--- config.mk ---
export PLATFORM = ihp-sg13g2
export DESIGN_NAME = shift_deserializer_flat
export DESIGN_NICKNAME = d
export VERILOG_FILES = /design/src/rtl/shift_deserializer_if.sv /design/src/rtl/shift_deserializer.sv /design/src/flat_wrapper.sv
export SDC_FILE = /design/constraint.sdc
export NUM_CORES = 1
export LEC_CHECK = 0
export ABC_CLOCK_PERIOD_IN_PS = 3100
export BUFFER_PORTS_ARGS = -buffer_cell sg13g2_buf_2
export CORE_AREA = 30 30 93 96
export CTS_CLUSTER_SIZE = 5
export DETAILED_ROUTE_END_ITERATION = 8
export DIE_AREA = 0 0 123 126
export GPL_ROUTABILITY_DRIVEN = 0
export PLACE_DENSITY_LB_ADDON = 0.3
export SLEW_MARGIN = 15
export SYNTH_ARGS = -nofsm -noshare
export SYNTH_HDL_FRONTEND = slang
export SYNTH_SLANG_ARGS = --single-unit
--- constraint.sdc ---
create_clock -name clk -period 3.1 [get_ports clk]
set_input_delay 0.465 -clock clk [delete_from_list [all_inputs] [get_ports clk]]
set_output_delay 0.465 -clock clk [all_outputs]
set_load 0.05 [all_outputs]
--- src/rtl/shift_deserializer_if.sv ---
`default_nettype none
// ============================================================================
//  Module      : shift_deserializer_if
//  Description : Serial-bit input, control and parallel-word output bundle
//                for the shift deserializer. The master drives the serial
//                bits and controls; the slave (deserializer) returns the word.
//  Revision    : 1.0 - initial release
// ============================================================================
interface shift_deserializer_if #(
    parameter int WIDTH = 8
);
    logic             bit_valid;
    logic             bit_in;
    logic             lr;
    logic             abort;
    logic             out_ready;
    logic             clr_ovr;
    logic             out_valid;
    logic [WIDTH-1:0] out_data;
    logic             busy;
    logic             overrun;

    modport master (
        output bit_valid, bit_in, lr, abort, out_ready, clr_ovr,
        input  out_valid, out_data, busy, overrun
    );

    modport slave (
        input  bit_valid, bit_in, lr, abort, out_ready, clr_ovr,
        output out_valid, out_data, busy, overrun
    );
endinterface
`default_nettype wire

--- src/rtl/shift_deserializer.sv ---
`default_nettype none
// ============================================================================
//  Module      : shift_deserializer
//  Description : Serial-to-parallel receiver. Rebuilds WIDTH-bit words from
//                one bit per beat, MSB-first or LSB-first (order latched on the
//                first bit of each word), and holds finished words behind a
//                valid/ready output register with a sticky overrun flag.
//  Revision    : 1.0 - initial release
// ============================================================================
module shift_deserializer #(
    parameter int WIDTH = 8
) (
    input  wire logic         clk,
    input  wire logic         rst_n,
    shift_deserializer_if.slave bus
);
    localparam int                 c_cnt_w    = $clog2(WIDTH + 1);
    localparam logic [c_cnt_w-1:0] c_cnt_full = c_cnt_w'(WIDTH);

    typedef enum logic [0:0] {
        ST_IDLE  = 1'b0,
        ST_SHIFT = 1'b1
    } state_t;

    state_t             r_state;
    state_t             w_state_nxt;
    logic [WIDTH-1:0]   r_sh;
    logic [WIDTH-1:0]   w_sh_nxt;
    logic [WIDTH-1:0]   w_sh_shift;
    logic [c_cnt_w-1:0] r_cnt;
    logic [c_cnt_w-1:0] w_cnt_nxt;
    logic [c_cnt_w-1:0] w_cnt_inc;
    logic               r_dir;
    logic               w_dir_nxt;
    logic               w_dir_eff;
    logic               w_complete;

    logic               r_out_valid;
    logic               w_out_valid_nxt;
    logic [WIDTH-1:0]   r_out_data;
    logic [WIDTH-1:0]   w_out_data_nxt;
    logic               r_overrun;
    logic               w_overrun_nxt;
    logic               w_drop;

    // State register: assembler, output stage and overrun flag
    always_ff @(posedge clk or negedge rst_n) begin
        if (!rst_n) begin
            r_state     <= ST_IDLE;
            r_sh        <= '0;
            r_cnt       <= '0;
            r_dir       <= 1'b0;
            r_out_valid <= 1'b0;
            r_out_data  <= '0;
            r_overrun   <= 1'b0;
        end else begin
            r_state     <= w_state_nxt;
            r_sh        <= w_sh_nxt;
            r_cnt       <= w_cnt_nxt;
            r_dir       <= w_dir_nxt;
            r_out_valid <= w_out_valid_nxt;
            r_out_data  <= w_out_data_nxt;
            r_overrun   <= w_overrun_nxt;
        end
    end

    // Assembler next state: abort wins over a bit in the same cycle; the
    // shift order comes from lr only on the first bit of a word
    always_comb begin
        w_state_nxt = r_state;
        w_sh_nxt    = r_sh;
        w_cnt_nxt   = r_cnt;
        w_dir_nxt   = r_dir;
        w_complete  = 1'b0;
        w_dir_eff   = (r_state == ST_IDLE) ? bus.lr : r_dir;
        w_sh_shift  = w_dir_eff ? {bus.bit_in, r_sh[WIDTH-1:1]}
                                : {r_sh[WIDTH-2:0], bus.bit_in};
        w_cnt_inc   = r_cnt + 1'b1;

        if (bus.abort) begin
            w_state_nxt = ST_IDLE;
            w_sh_nxt    = '0;
            w_cnt_nxt   = '0;
        end else if (bus.bit_valid) begin
            w_sh_nxt = w_sh_shift;
            if (r_state == ST_IDLE) begin
                w_dir_nxt = bus.lr;
            end
            if (w_cnt_inc == c_cnt_full) begin
                w_complete  = 1'b1;
                w_state_nxt = ST_IDLE;
                w_cnt_nxt   = '0;
            end else begin
                w_state_nxt = ST_SHIFT;
                w_cnt_nxt   = w_cnt_inc;
            end
        end
    end

    // Output stage: load a finished word if the register is free or being
    // drained this cycle, otherwise drop it and flag overrun (set beats clear)
    always_comb begin
        w_out_valid_nxt = r_out_valid;
        w_out_data_nxt  = r_out_data;
        w_drop          = w_complete && r_out_valid && !bus.out_ready;

        if (w_complete) begin
            if (!w_drop) begin
                w_out_valid_nxt = 1'b1;
                w_out_data_nxt  = w_sh_shift;
            end
        end else if (r_out_valid && bus.out_ready) begin
            w_out_valid_nxt = 1'b0;
        end

        if (w_drop) begin
            w_overrun_nxt = 1'b1;
        end else if (bus.clr_ovr) begin
            w_overrun_nxt = 1'b0;
        end else begin
            w_overrun_nxt = r_overrun;
        end
    end

    assign bus.out_valid = r_out_valid;
    assign bus.out_data  = r_out_data;
    assign bus.busy      = (r_state == ST_SHIFT);
    assign bus.overrun   = r_overrun;

endmodule
`default_nettype wire
--- src/flat_wrapper.sv ---
// flat-port wrapper written by rule: the top's interface ports become plain ports
module shift_deserializer_flat 
#(
    parameter int WIDTH = 8
)
  (clk, rst_n, bus_bit_valid, bus_bit_in, bus_lr, bus_abort, bus_out_ready, bus_clr_ovr, bus_out_valid, bus_out_data, bus_busy, bus_overrun);
  shift_deserializer_if #(.WIDTH(WIDTH)) bus_i ();
  input  wire logic clk;
  input  wire logic rst_n;
  input wire logic [$bits(bus_i.bit_valid)-1:0] bus_bit_valid;
  input wire logic [$bits(bus_i.bit_in)-1:0] bus_bit_in;
  input wire logic [$bits(bus_i.lr)-1:0] bus_lr;
  input wire logic [$bits(bus_i.abort)-1:0] bus_abort;
  input wire logic [$bits(bus_i.out_ready)-1:0] bus_out_ready;
  input wire logic [$bits(bus_i.clr_ovr)-1:0] bus_clr_ovr;
  output wire logic [$bits(bus_i.out_valid)-1:0] bus_out_valid;
  output wire logic [$bits(bus_i.out_data)-1:0] bus_out_data;
  output wire logic [$bits(bus_i.busy)-1:0] bus_busy;
  output wire logic [$bits(bus_i.overrun)-1:0] bus_overrun;
  assign bus_i.bit_valid = bus_bit_valid;
  assign bus_i.bit_in = bus_bit_in;
  assign bus_i.lr = bus_lr;
  assign bus_i.abort = bus_abort;
  assign bus_i.out_ready = bus_out_ready;
  assign bus_i.clr_ovr = bus_clr_ovr;
  assign bus_out_valid = bus_i.out_valid;
  assign bus_out_data = bus_i.out_data;
  assign bus_busy = bus_i.busy;
  assign bus_overrun = bus_i.overrun;
  shift_deserializer #(.WIDTH(WIDTH)) u_core (.clk(clk), .rst_n(rst_n), .bus(bus_i));
endmodule
# After elaboration in Yosys (flattened, before gate mapping)
# Cells that the tools add are included.
word_totals:
  regBits: 24
  latchBits: 0
  mem_bits_rw: 0
  romBits: 0
  inputBits: 8
  output_inout_bits: 11
  wordCells: 40
  mem_count: 0
classes:
  n_addsub: 1
  multipliers: 0
  div: 0
  n_lt_le_gt_ge: 0
  n_eq_ne: 2
  shift: 0
  n_mux: 18
  n_bitwise: 2
  reduce_logical: 10
ops:
  columns: ["operator", "n"]
  rows:
  - ["$mux 8", 3]
  - ["$mux 1", 12]
  - ["$mux 4", 3]
  - ["$reduce_and 2->1", 3]
  - ["$reduce_bool 2->1", 3]
  - ["$add 4x1->4 const B", 1]
  - ["$eq 4x4->1 const B", 1]
  - ["$logic_and 1x1->1", 3]
  - ["$ne 2x2->1 const B", 1]
  - ["$not 1->1", 2]
  - ["$logic_not 1->1", 1]

# Longest topological paths before layout
# Gate-level depths: netlist (run 1).
depth:
  depth_word: 9
  depth_mapped: 5
  depth_no_buf: 3

# Least setup slack after synthesis (run 1)
# No wires, ideal clock.
synth_timing:
  path_kind: "input-to-reg"
  from: "input port bus_abort"
  to: "register u_core.r_out_data[0], in the netlist u_core.bus.out_data[0]"
  setup_time_ps: 123
  arrival_time_ps: 1133
  t_required_ps: 2977
  setup_slack_ps: 1844
  path_stages: 3
  n_path_buf: 0
  path_cell_list: "nand2b_1 -> nor4_2 -> mux2_1"
synth_between:
  elab_chain_len: 5
synth_rtl:
  columns: ["element", "line", "rtl"]
  rows:
  - ["start: declaration", "flat_wrapper.sv:13", "input wire logic [$bits(bus_i.abort)-1:0] bus_abort;"]
  - ["$mux 1 *", "shift_deserializer.sv:80", "if (bus.abort) begin"]
  - ["$logic_and 1x1->1 (2 in a row)", "shift_deserializer.sv:105", "w_drop = w_complete && r_out_valid && !bus.out_ready;"]
  - ["$not 1->1 (no source line)", null, null]
  - ["$reduce_and 2->1 (no source line) *", null, null]
  - ["end signal: assignment", "shift_deserializer.sv:62", "r_out_data <= w_out_data_nxt;"]
  - ["end: declaration", "shift_deserializer.sv:40", "logic [WIDTH-1:0] r_out_data;"]
# Mark *: on every way between the ends. The rest lies on a longest branch, timed or not.
# A chain may end at the register's enable or synchronous reset.

# Worst setup path in the final report (run 1)
layout_timing:
  from: "input port bus_lr"
  to: "register u_core.r_sh[4]"
layout_between:
  elab_chain_len: 4
layout_rtl:
  columns: ["element", "line", "rtl"]
  rows:
  - ["start: declaration", "flat_wrapper.sv:12", "input wire logic [$bits(bus_i.lr)-1:0] bus_lr;"]
  - ["$mux 1", null, null]
  - ["$mux 8", "shift_deserializer.sv:76", "w_sh_shift = w_dir_eff ? {bus.bit_in, r_sh[WIDTH-1:1]}"]
  - ["$mux 8", "shift_deserializer.sv:84", "end else if (bus.bit_valid) begin"]
  - ["$mux 8", "shift_deserializer.sv:80", null]
  - ["end signal: assignment", "shift_deserializer.sv:58", "r_sh <= w_sh_nxt;"]
  - ["end: declaration", "shift_deserializer.sv:27", "logic [WIDTH-1:0] r_sh;"]
# Every way passes these cells. The select of a mux whose other input is x is not followed.

==> summary.md, run 1 <==
- **master cell of the clock root buffer** buf_2
- **hold_buf cts** 0
- **GRT Overall Usage** 2.99%
- **Clock Tree Buf Depth** 2
- **final worst clock skew** 0.00663 ns
- **number of global-route vias before repair** 827
- **maximum number of pins on one net before global-route repair** 9
- **total power after layout** 589 µW
- **family with the most delay on the worst path** buffers and inverters
- **number of max-fanout violations in the final report** 0
- **floorplan die area** 15500 µm²
- **tap cell count** 0
- **H-tree level count** 2
- **clock network latency to the later pin of the worst-skew pair** 0.20 ns
- **flip-flop and latch count after synthesis** 24
- **number of buffers created by CTS** 5
- **startpoint types** primary input
- **Fin. Hold Viols** 0
- **synthesized instance count** 102
- **clock slew at the register clock pins of the worst setup and hold paths** 0.07 ns
- **area of placed instances** 2300 µm²
- **Gates resized, CTS repair** 0
- **sequential cell area fraction in the yosys report** 55.9%
- **path type of the worst setup path** in -> reg
- **largest area contributor in the synthesized netlist** dfrbpq_1
- **Max Slew Vio Count** 0
- **most instantiated library cell after synthesis** mux2_1
- **synthesized area divided by synthesized cell count** 20.6 µm²
- **number of top-level design ports** 19
- **unrepaired setup endpoints after global routing** no
- **worst min-delay path category** reg -> reg
- **biggest fanout along the worst timing path** 7
- **DRC marker count from the first detailed-route iteration** 37
- **max_slew headroom** 81.3%
- **Peak VDD IR** 1.15 mV
- **arrival time at the worst endpoint** 1.39 ns
- **required arrival time at the worst endpoint** 3.18 ns
- **post-layout net count** 140
- **standard-cell rows** 17
- **distinct cell type count of the synthesized netlist** 19
- **Post-route DRC** 0
- **time the final worst path needs with I/O delays and setup** 1.31 ns
- **number of max-capacitance violations reported** 0
- **Port Buffers** 18
- **final routed wirelength across all metal layers** 3.17 mm
- **Critical-path top delay cell** buf_1
- **number of nets in the synthesized netlist** 110
- **fin crit share** 42.2%
- **number of diodes** 0
- **number of vias in the routed layout** 769
- **Yosys top cell area share** 55.9%
- **half-perimeter wire length after placement** 2.52 mm
- **length of the first detailed-routing pass in iterations** 4
- **post-route core utilization** 58.5%
- **total standard cell area after synthesis** 2100 µm²
- **post-route ant nets** 0
- **effective utilization at floorplan** 52.4%
- **final standard cell area without fillers** 2340 µm²
- **total core area** 4010 µm²
- **initial antenna violation count** 0
- **measured slew at the worst slew-check pin** 0.469 ns
- **# Post-CTS Setup Buffers** 0
- **Crit path largest cell delay** 0.23 ns
- **list of cells traversed by the critical path** buf_2 > mux2_1 > buf_1 > buf_1 > mux2_1 > a21oi_1
- **outcome** complete, no violations
- **Post-synth top flop** dfrbpq_1
- **height of the die** 126 µm
- **count of warnings emitted by yosys** 1
- **wire length of the first global-routing pass** 4.99 mm
- **routed wirelength normalized by instance count** 24.4 µm
- **reported leakage power** 0.117 µW
- **cell types with the highest counts after synthesis** 26 x mux2_1, 24 x dfrbpq_1, 11 x inv_1
- **TritonCTS clock tree** built
- **per-cell via count in the routed design** 5.92
- **power density over the cells** 251 nW/µm²
- **worst hold slack** 0.323 ns
- **number of sinks driven by the clock tree** 24
- **die width** 123 µm
- **aggregate global routing overflow** 0
- **top post-synthesis cells by area** dfrbpq_1 56%, mux2_1 22%, a21oi_1 4.3%, o21ai_1 3.9%, inv_1 2.8%
- **count of endpoints failing setup in the final report** 0
- **Critical Path Sink Type** register
- **area added between synthesis and finish** 11.5%
- **CP bufs+invs** 3
- **maximum achievable frequency** 765 MHz
- **share of layout cells above drive strength 1** 19.2%
- **setup TNS after final layout** 0 ns
-- logic make-up (layout without fill, tap and decap cells) --
| group | Yosys count | in the layout | share of synthesized area, % |
|---|---|---|---|
| AOI/OAI and AO/OA | 20 | 20 | 8.80 |
| xor gates and xnor gates | 3 | 3 | 2.07 |
| buffers and inverters | 15 | 43 | 4.40 |
| DFF | 24 | 24 | 55.9 |
| muxes | 26 | 26 | 22.4 |
| and+or+nand+nor | 14 | 14 | 6.38 |
-- cell type report --
| class | instances | area [µm²] |
|---|---|---|
| fillers | 206 | 1670 |
| flip-flops and latches | 24 | 1180 |
| multi-input cells | 63 | 835 |
| repair buffers | 27 | 229 |
| inverters | 11 | 59.9 |
| clock buffers | 5 | 45.4 |
-- worst paths after layout --
kind	end	slack (ns)	depth (start not counted)	startpoint
max	u_core.r_sh[4]	1.79	6	bus_lr
min	u_core.bus.out_data[2]	0.32	1	u_core.bus.out_data[2]
max reg2reg	u_core.r_sh[4]	1.85	5	u_core.bus.busy
min reg2reg	u_core.bus.out_data[2]	0.32	1	u_core.bus.out_data[2]
max in group asynchronous	u_core.bus.out_data[5]	2.16	3	rst_n
min in group asynchronous	u_core.bus.busy	0.48	1	rst_n
-- per-layer routing --
| metal | up-vias | share of wire (%) | GRT usage [%] | routed length, µm |
|---|---|---|---|---|
| Metal1 | 423 | - | - | - |
| Metal2 | 340 | 57 | 7.77 | 1800 |
| Metal3 | 6 | 43 | 4.59 | 1350 |
| Metal4 | 0 | 0.72 | 0 | 23 |
| Metal5 | - | 0 | 0 | 0 |
-- report_power, final --
part / switching (µW) / internal, µW
combinational: 27.6 / 31.2
sequential: 7.13 / 432
clock: 59.4 / 32.3
-- flip-flops by register name, indices dropped and copies added (netlist names) --
name                  count
u_core.bus.out_data       8
u_core.r_sh               8
u_core.r_cnt              4
u_core.bus.busy           1
u_core.bus.out_valid      1
u_core.bus.overrun        1
u_core.r_dir              1
-- through the flow --
stage / setup WS [ns] / std cells
floorplan: 1.84 / 102
global placement: 1.62 / 125
detailed placement: 1.58 / 125
CTS: 1.80 / 130
global route: 1.75 / 130
finish: 1.79 / 130
-- placed cells by master (no fill, tap or decap) --
cell / Yosys / routed
dfrbpq_1: 24 / 24
buf_1: 2 / 9
a21oi_1: 10 / 10
inv_1: 11 / 11
or2_1: 1 / 1
o21ai_1: 9 / 9
nor2_1: 3 / 3
nor2b_2: 1 / 1
nand2b_1: 2 / 2
nor4_2: 1 / 1
mux2_1: 26 / 26
nor2b_1: 1 / 1
nand2_1: 2 / 2
nand3_1: 2 / 2
buf_2: 2 / 23
xor2_1: 2 / 2
nor3_1: 1 / 1
a21o_1: 1 / 1
xnor2_1: 1 / 1
Power figures use the tool's default switching activity.
==> inputs of run 2 (changes only) <==
- ABC_CLOCK_PERIOD_IN_PS: 3100 -> 1330
- clock period: 3.1 -> 1.33 ns (I/O delays scaled with it)
==> run 2 against run 1 <==
Count of clock-buffer cells in the layout is the same; combinational power grew 140%; hold slack lost 0.18 ns; first-iteration DRC count grew 19%; via count shrank 0.78%; critical path type is now reg -> reg; design area grew 0.93%; largest power group unchanged; global-route usage grew 0.20 points.
==> summary.md, run 2 (synthesis gave the netlist of run 1 again) <==
- **number of diodes** 0
- **maximum number of pins on one net before global-route repair** 9
- **unrepaired setup endpoints after global routing** no
- **half-perimeter wire length after placement** 2.67 mm
- **DR WL Metal4** 39 µm
- **master cell of the clock root buffer** buf_2
- **outcome** complete, no violations
- **final standard cell area without fillers** 2370 µm²
- **worst min-delay path category** in -> reg
- **number of cells traversed by the worst register-to-register path** 4
- **aggregate global routing overflow** 0
- **number of buffers created by CTS** 5
- **uppermost metal layer occupied by signal nets** Metal4
- **wire length of the first global-routing pass** 5.43 mm
- **Peak VDD IR** 4.29 mV
- **total power after layout** 1380 µW
- **post-route ant nets** 0
- **path type of the worst setup path** reg -> reg
- **Critical Path Sink Type** register
- **power density over the cells** 585 nW/µm²
- **Port Buffers** 18
- **r2r startpoint** u_core.r_cnt[0]
- **number of vias in the routed layout** 763
- **number of max-capacitance violations reported** 0
- **Crit path largest cell delay** 0.23 ns
- **post-layout net count** 142
- **required arrival time at the worst endpoint** 1.41 ns
- **end of the worst register-to-register path** u_core.bus.out_data[2]
- **number of sinks driven by the clock tree** 24
- **Max Slew Vio Count** 0
- **fin crit share** 83.5%
- **CP bufs+invs** 1
- **share of layout cells above drive strength 1** 19.7%
- **number of global-route vias before repair** 840
- **Post-Layout Cell Count** 132
- **max_slew headroom** 91.1%
- **per-cell via count in the routed design** 5.78
- **WL Metal3** 1.31 mm
- **floorplan die area** 15500 µm²
- **list of cells traversed by the critical path** nand3_1 > nor4_2 > buf_1 > mux2_1
- **clock network latency to the later pin of the worst-skew pair** 0.20 ns
- **beginning of the worst hold path** bus_abort
- **hold_buf cts** 0
- **area added between synthesis and finish** 12.5%
- **H-tree level count** 2
- **initial antenna violation count** 0
- **measured slew at the worst slew-check pin** 0.222 ns
- **total core area** 4010 µm²
- **time the final worst path needs with I/O delays and setup** 1.11 ns
- **family with the most delay on the worst path** simple AND/OR/NAND/NOR gates
- **effective utilization at floorplan** 52.4%
- **startpoint types** register
- **DRC marker count from the first detailed-route iteration** 44
- **Fin. Hold Viols** 0
- **arrival time at the worst endpoint** 1.19 ns
- **final worst clock skew** 0.00677 ns
- **# Post-CTS Setup Buffers** 0
- **clock slew at the register clock pins of the worst setup and hold paths** 0.07 ns
- **GRT Overall Usage** 3.19%
- **biggest fanout along the worst timing path** 8
- **flop-to-flop setup slack** 0.22 ns
- **Clock Tree Buf Depth** 2
- **Metal2 Wirelength** 2.00 mm
- **Critical-path top delay cell** dfrbpq_1
- **height of the die** 126 µm
- **placed cell count** 127
- **count of endpoints failing setup in the final report** 0
- **Gates resized, CTS repair** 0
- **commonest cells after routing, fill and taps aside** 26 x mux2_1, 24 x dfrbpq_1, 23 x buf_2, 11 x inv_1
- **cell count along the critical path** 4
- **tap cell count** 0
- **reported leakage power** 0.114 µW
- **maximum achievable frequency** 900 MHz
- **standard-cell rows** 17
- **post-route core utilization** 59.0%
- **hold worst-path end** u_core.bus.busy
- **worst hold stages** 2
- **final routed wirelength across all metal layers** 3.36 mm
- **die width** 123 µm
- **most common cell after layout, fill and taps aside** mux2_1
- **area of placed instances** 2320 µm²
- **Post-route DRC** 0
- **number of max-fanout violations in the final report** 0
- **setup TNS after final layout** 0 ns
- **routed wirelength normalized by instance count** 25.4 µm
- **TritonCTS clock tree** built
- **length of the first detailed-routing pass in iterations** 4
- **number of top-level design ports** 19
==> run 2: cell types whose count changed in the layout (fill, tap and decap cells not counted), sizes merged <==
cell	previous run	this run
buf	32	34
==> run 2: metal layers <==
metal   vias to the layer above  global-route usage, %
Metal1                      430                      -
Metal2                      323                   8.81
Metal3                       10                   4.50
Metal4                        0                      0
Metal5                        -                      0
==> run 2: final cells by class <==
| class | count | area [µm²] |
|---|---|---|
| multi-input cells | 63 | 835 |
| clock buffers | 5 | 45.4 |
| fillers | 212 | 1640 |
| repair buffers | 29 | 250 |
| flip-flops and latches | 24 | 1180 |
| inverters | 11 | 59.9 |
==> run 2: stage by stage <==
| step | hold slack (ns) | setup WS [ns] |
|---|---|---|
| final | 0.147 | 0.219 |
| after global routing | 0.127 | 0.133 |
| after detailed placement | 0.311 | 0.225 |
| after floorplan | 0.252 | 0.171 |
| after CTS | 0.140 | 0.198 |
| after global placement | 0.306 | 0.253 |
==> run 2: power by group <==
group          switching, µW  total (µW)  internal, µW
sequential              17.4        1020          1010
combinational           66.8         143          75.8
clock                    143         218          75.3
==> run 2: worst max path at each step <==
stage                                from                      to
after floorplan           u_core.bus.busy  u_core.bus.out_data[3]
after global placement    u_core.r_cnt[0]  u_core.bus.out_data[1]
after detailed placement  u_core.r_cnt[0]  u_core.bus.out_data[7]
after CTS                 u_core.r_cnt[0]  u_core.bus.out_data[7]
after global routing      u_core.r_cnt[0]  u_core.bus.out_data[7]
final                     u_core.r_cnt[0]  u_core.bus.out_data[2]
==> run 2: worst register-to-register path: stages (launching register included) <==
cell,delay [ns]
dfrbpq_1,0.23
nand3_1,0.18
nor4_2,0.16
buf_1,0.22
mux2_1,0.21
==> inputs of run 3 (changes only) <==
- ABC_CLOCK_PERIOD_IN_PS: 1330 -> 1100
- clock period: 1.33 -> 1.1 ns (I/O delays scaled with it)
==> run 3 against run 2 <==
Non-clock buffer count is 1 higher; final cell count grew 3.0%; design area rose by 1.2%; die area stayed put; clock power increased by 39%.
==> summary.md, run 3 (synthesis gave the netlist of run 1 again) <==
- **total core area** 4010 µm²
- **worst min-delay path category** in -> reg
- **area of placed instances** 2330 µm²
- **Critical Path Sink Type** register
- **final standard cell area without fillers** 2390 µm²
- **Fin. Hold Viols** 0
- **outcome** complete, no violations
- **die width** 123 µm
- **TritonCTS clock tree** built
- **floorplan die area** 15500 µm²
- **post-layout net count** 143
- **biggest fanout along the worst timing path** 7
- **clock share of power** 17.7%
- **max_slew headroom** 90.9%
- **wire length of the first global-routing pass** 5.11 mm
- **final worst clock skew** 0.0107 ns
- **tap cell count** 0
- **number of max-capacitance violations reported** 0
- **Post-route DRC** 0
- **setup TNS after final layout** 0 ns
- **startpoint types** register
- **hold_buf cts** 0
- **number of global-route vias before repair** 847
- **measured slew at the worst slew-check pin** 0.228 ns
- **maximum number of pins on one net before global-route repair** 9
- **placed cell count** 128
- **fin crit share** 91.6%
- **number of diodes** 0
- **area added between synthesis and finish** 13.8%
- **routed wirelength normalized by instance count** 23.5 µm
- **Sw Ratio** 16.5%
- **number of buffers created by CTS** 5
- **flop-to-flop setup slack** 0.09 ns
- **Post-Layout Cell Count** 136
- **first element of the critical path** u_core.bus.busy
- **critical path capture point** u_core.bus.out_data[3]
- **half-perimeter wire length after placement** 2.57 mm
- **Port Buffers** 18
- **final routed wirelength across all metal layers** 3.19 mm
- **number of max-fanout violations in the final report** 0
- **switching power of the nets** 281 µW
- **path type of the worst setup path** reg -> reg
- **per-cell via count in the routed design** 5.70
- **post-route ant nets** 0
- **worst hold slack** 0.119 ns
- **power density over the cells** 714 nW/µm²
- **arrival time at the worst endpoint** 1.09 ns
- **length of the first detailed-routing pass in iterations** 4
- **Peak VDD IR** 3.23 mV
- **clock slew at the register clock pins of the worst setup and hold paths** 0.06 ns
- **number of vias in the routed layout** 775
- **pre-CTS WS** 0.0906 ns
- **reported leakage power** 0.113 µW
- **DRC marker count from the first detailed-route iteration** 40
- **aggregate global routing overflow** 0
- **time the final worst path needs with I/O delays and setup** 1.01 ns
- **H-tree level count** 2
- **height of the die** 126 µm
- **# Post-CTS Setup Buffers** 0
- **Max Slew Vio Count** 0
- **count of endpoints failing setup in the final report** 0
- **Sequential Area** 1180 µm²
- **share of layout cells above drive strength 1** 20.6%
- **unrepaired setup endpoints after global routing** no
- **effective utilization at floorplan** 52.4%
- **most common cell after layout, fill and taps aside** mux2_1
- **FILL cells** 213
- **number of top-level design ports** 19
- **commonest cells after routing, fill and taps aside** 26 x mux2_1, 25 x buf_2, 23 x dfrbpq_1, 13 x buf_1, 11 x inv_1
- **end of the worst register-to-register path** u_core.bus.out_data[3]
- **part of the total power dissipated in sequential elements** 72.4%
- **standard-cell rows** 17
- **master cell of the clock root buffer** buf_2
- **Clock Tree Buf Depth** 2
- **number of cells traversed by the worst register-to-register path** 4
- **internal power consumption** 1430 µW
- **r2r startpoint** u_core.bus.busy
- **number of sinks driven by the clock tree** 24
- **multi-input gate area in the final layout** 835 µm²
- **required arrival time at the worst endpoint** 1.19 ns
- **initial antenna violation count** 0
- **clock network latency to the later pin of the worst-skew pair** 0.20 ns
- **logic gate share of total power** 9.9%
- **maximum achievable frequency** 993 MHz
- **GRT Overall Usage** 2.96%
- **final setup margin** 0.0928 ns
- **Gates resized, CTS repair** 0
-- run 3: power by group through the flow --
stage               logic [µW]  registers, µW  clock network, µW
floorplan                  118           1260                  0
global placement           166           1260                  0
detailed placement         171           1260                  0
CTS                        171           1240                310
global route               184           1240                347
finish                     170           1240                302
-- run 3: worst max-delay path: stages (launching register included) --
cell and delay, ns:
dfrbpq_2 0.20, mux2_1 0.22, buf_2 0.18, mux2_1 0.18, mux2_1 0.11
-- run 3: worst min path at each step --
stage | depth (start not counted) | from | to
after floorplan | 1 | bus_abort | u_core.bus.busy
after global placement | 2 | u_core.r_cnt[3] | u_core.r_cnt[3]
after detailed placement | 2 | u_core.bus.busy | u_core.bus.busy
after CTS | 2 | bus_abort | u_core.r_cnt[1]
after global routing | 2 | bus_abort | u_core.r_cnt[1]
final | 2 | bus_abort | u_core.bus.busy
-- run 3: per-layer routing --
layer / wire (µm) / track usage (%)
Metal3: 1320 / 4.82
Metal2: 1850 / 7.35
Metal4: 25 / 0
Metal5: 0 / 0
-- run 3: per-stage QoR --
stage | total power [µW] | util (%)
floorplan | 1380 | -
CTS | 1720 | 59.7
global route | 1770 | 59.7
global placement | 1430 | 58.0
finish | 1710 | 59.7
detailed placement | 1430 | 58.0
-- run 3: layout make-up --
class	count	area share (%)
repair buffers	30	10.6
flip-flops and latches	24	49.2
clock buffers	8	2.81
inverters	11	2.50
multi-input cells	63	34.9
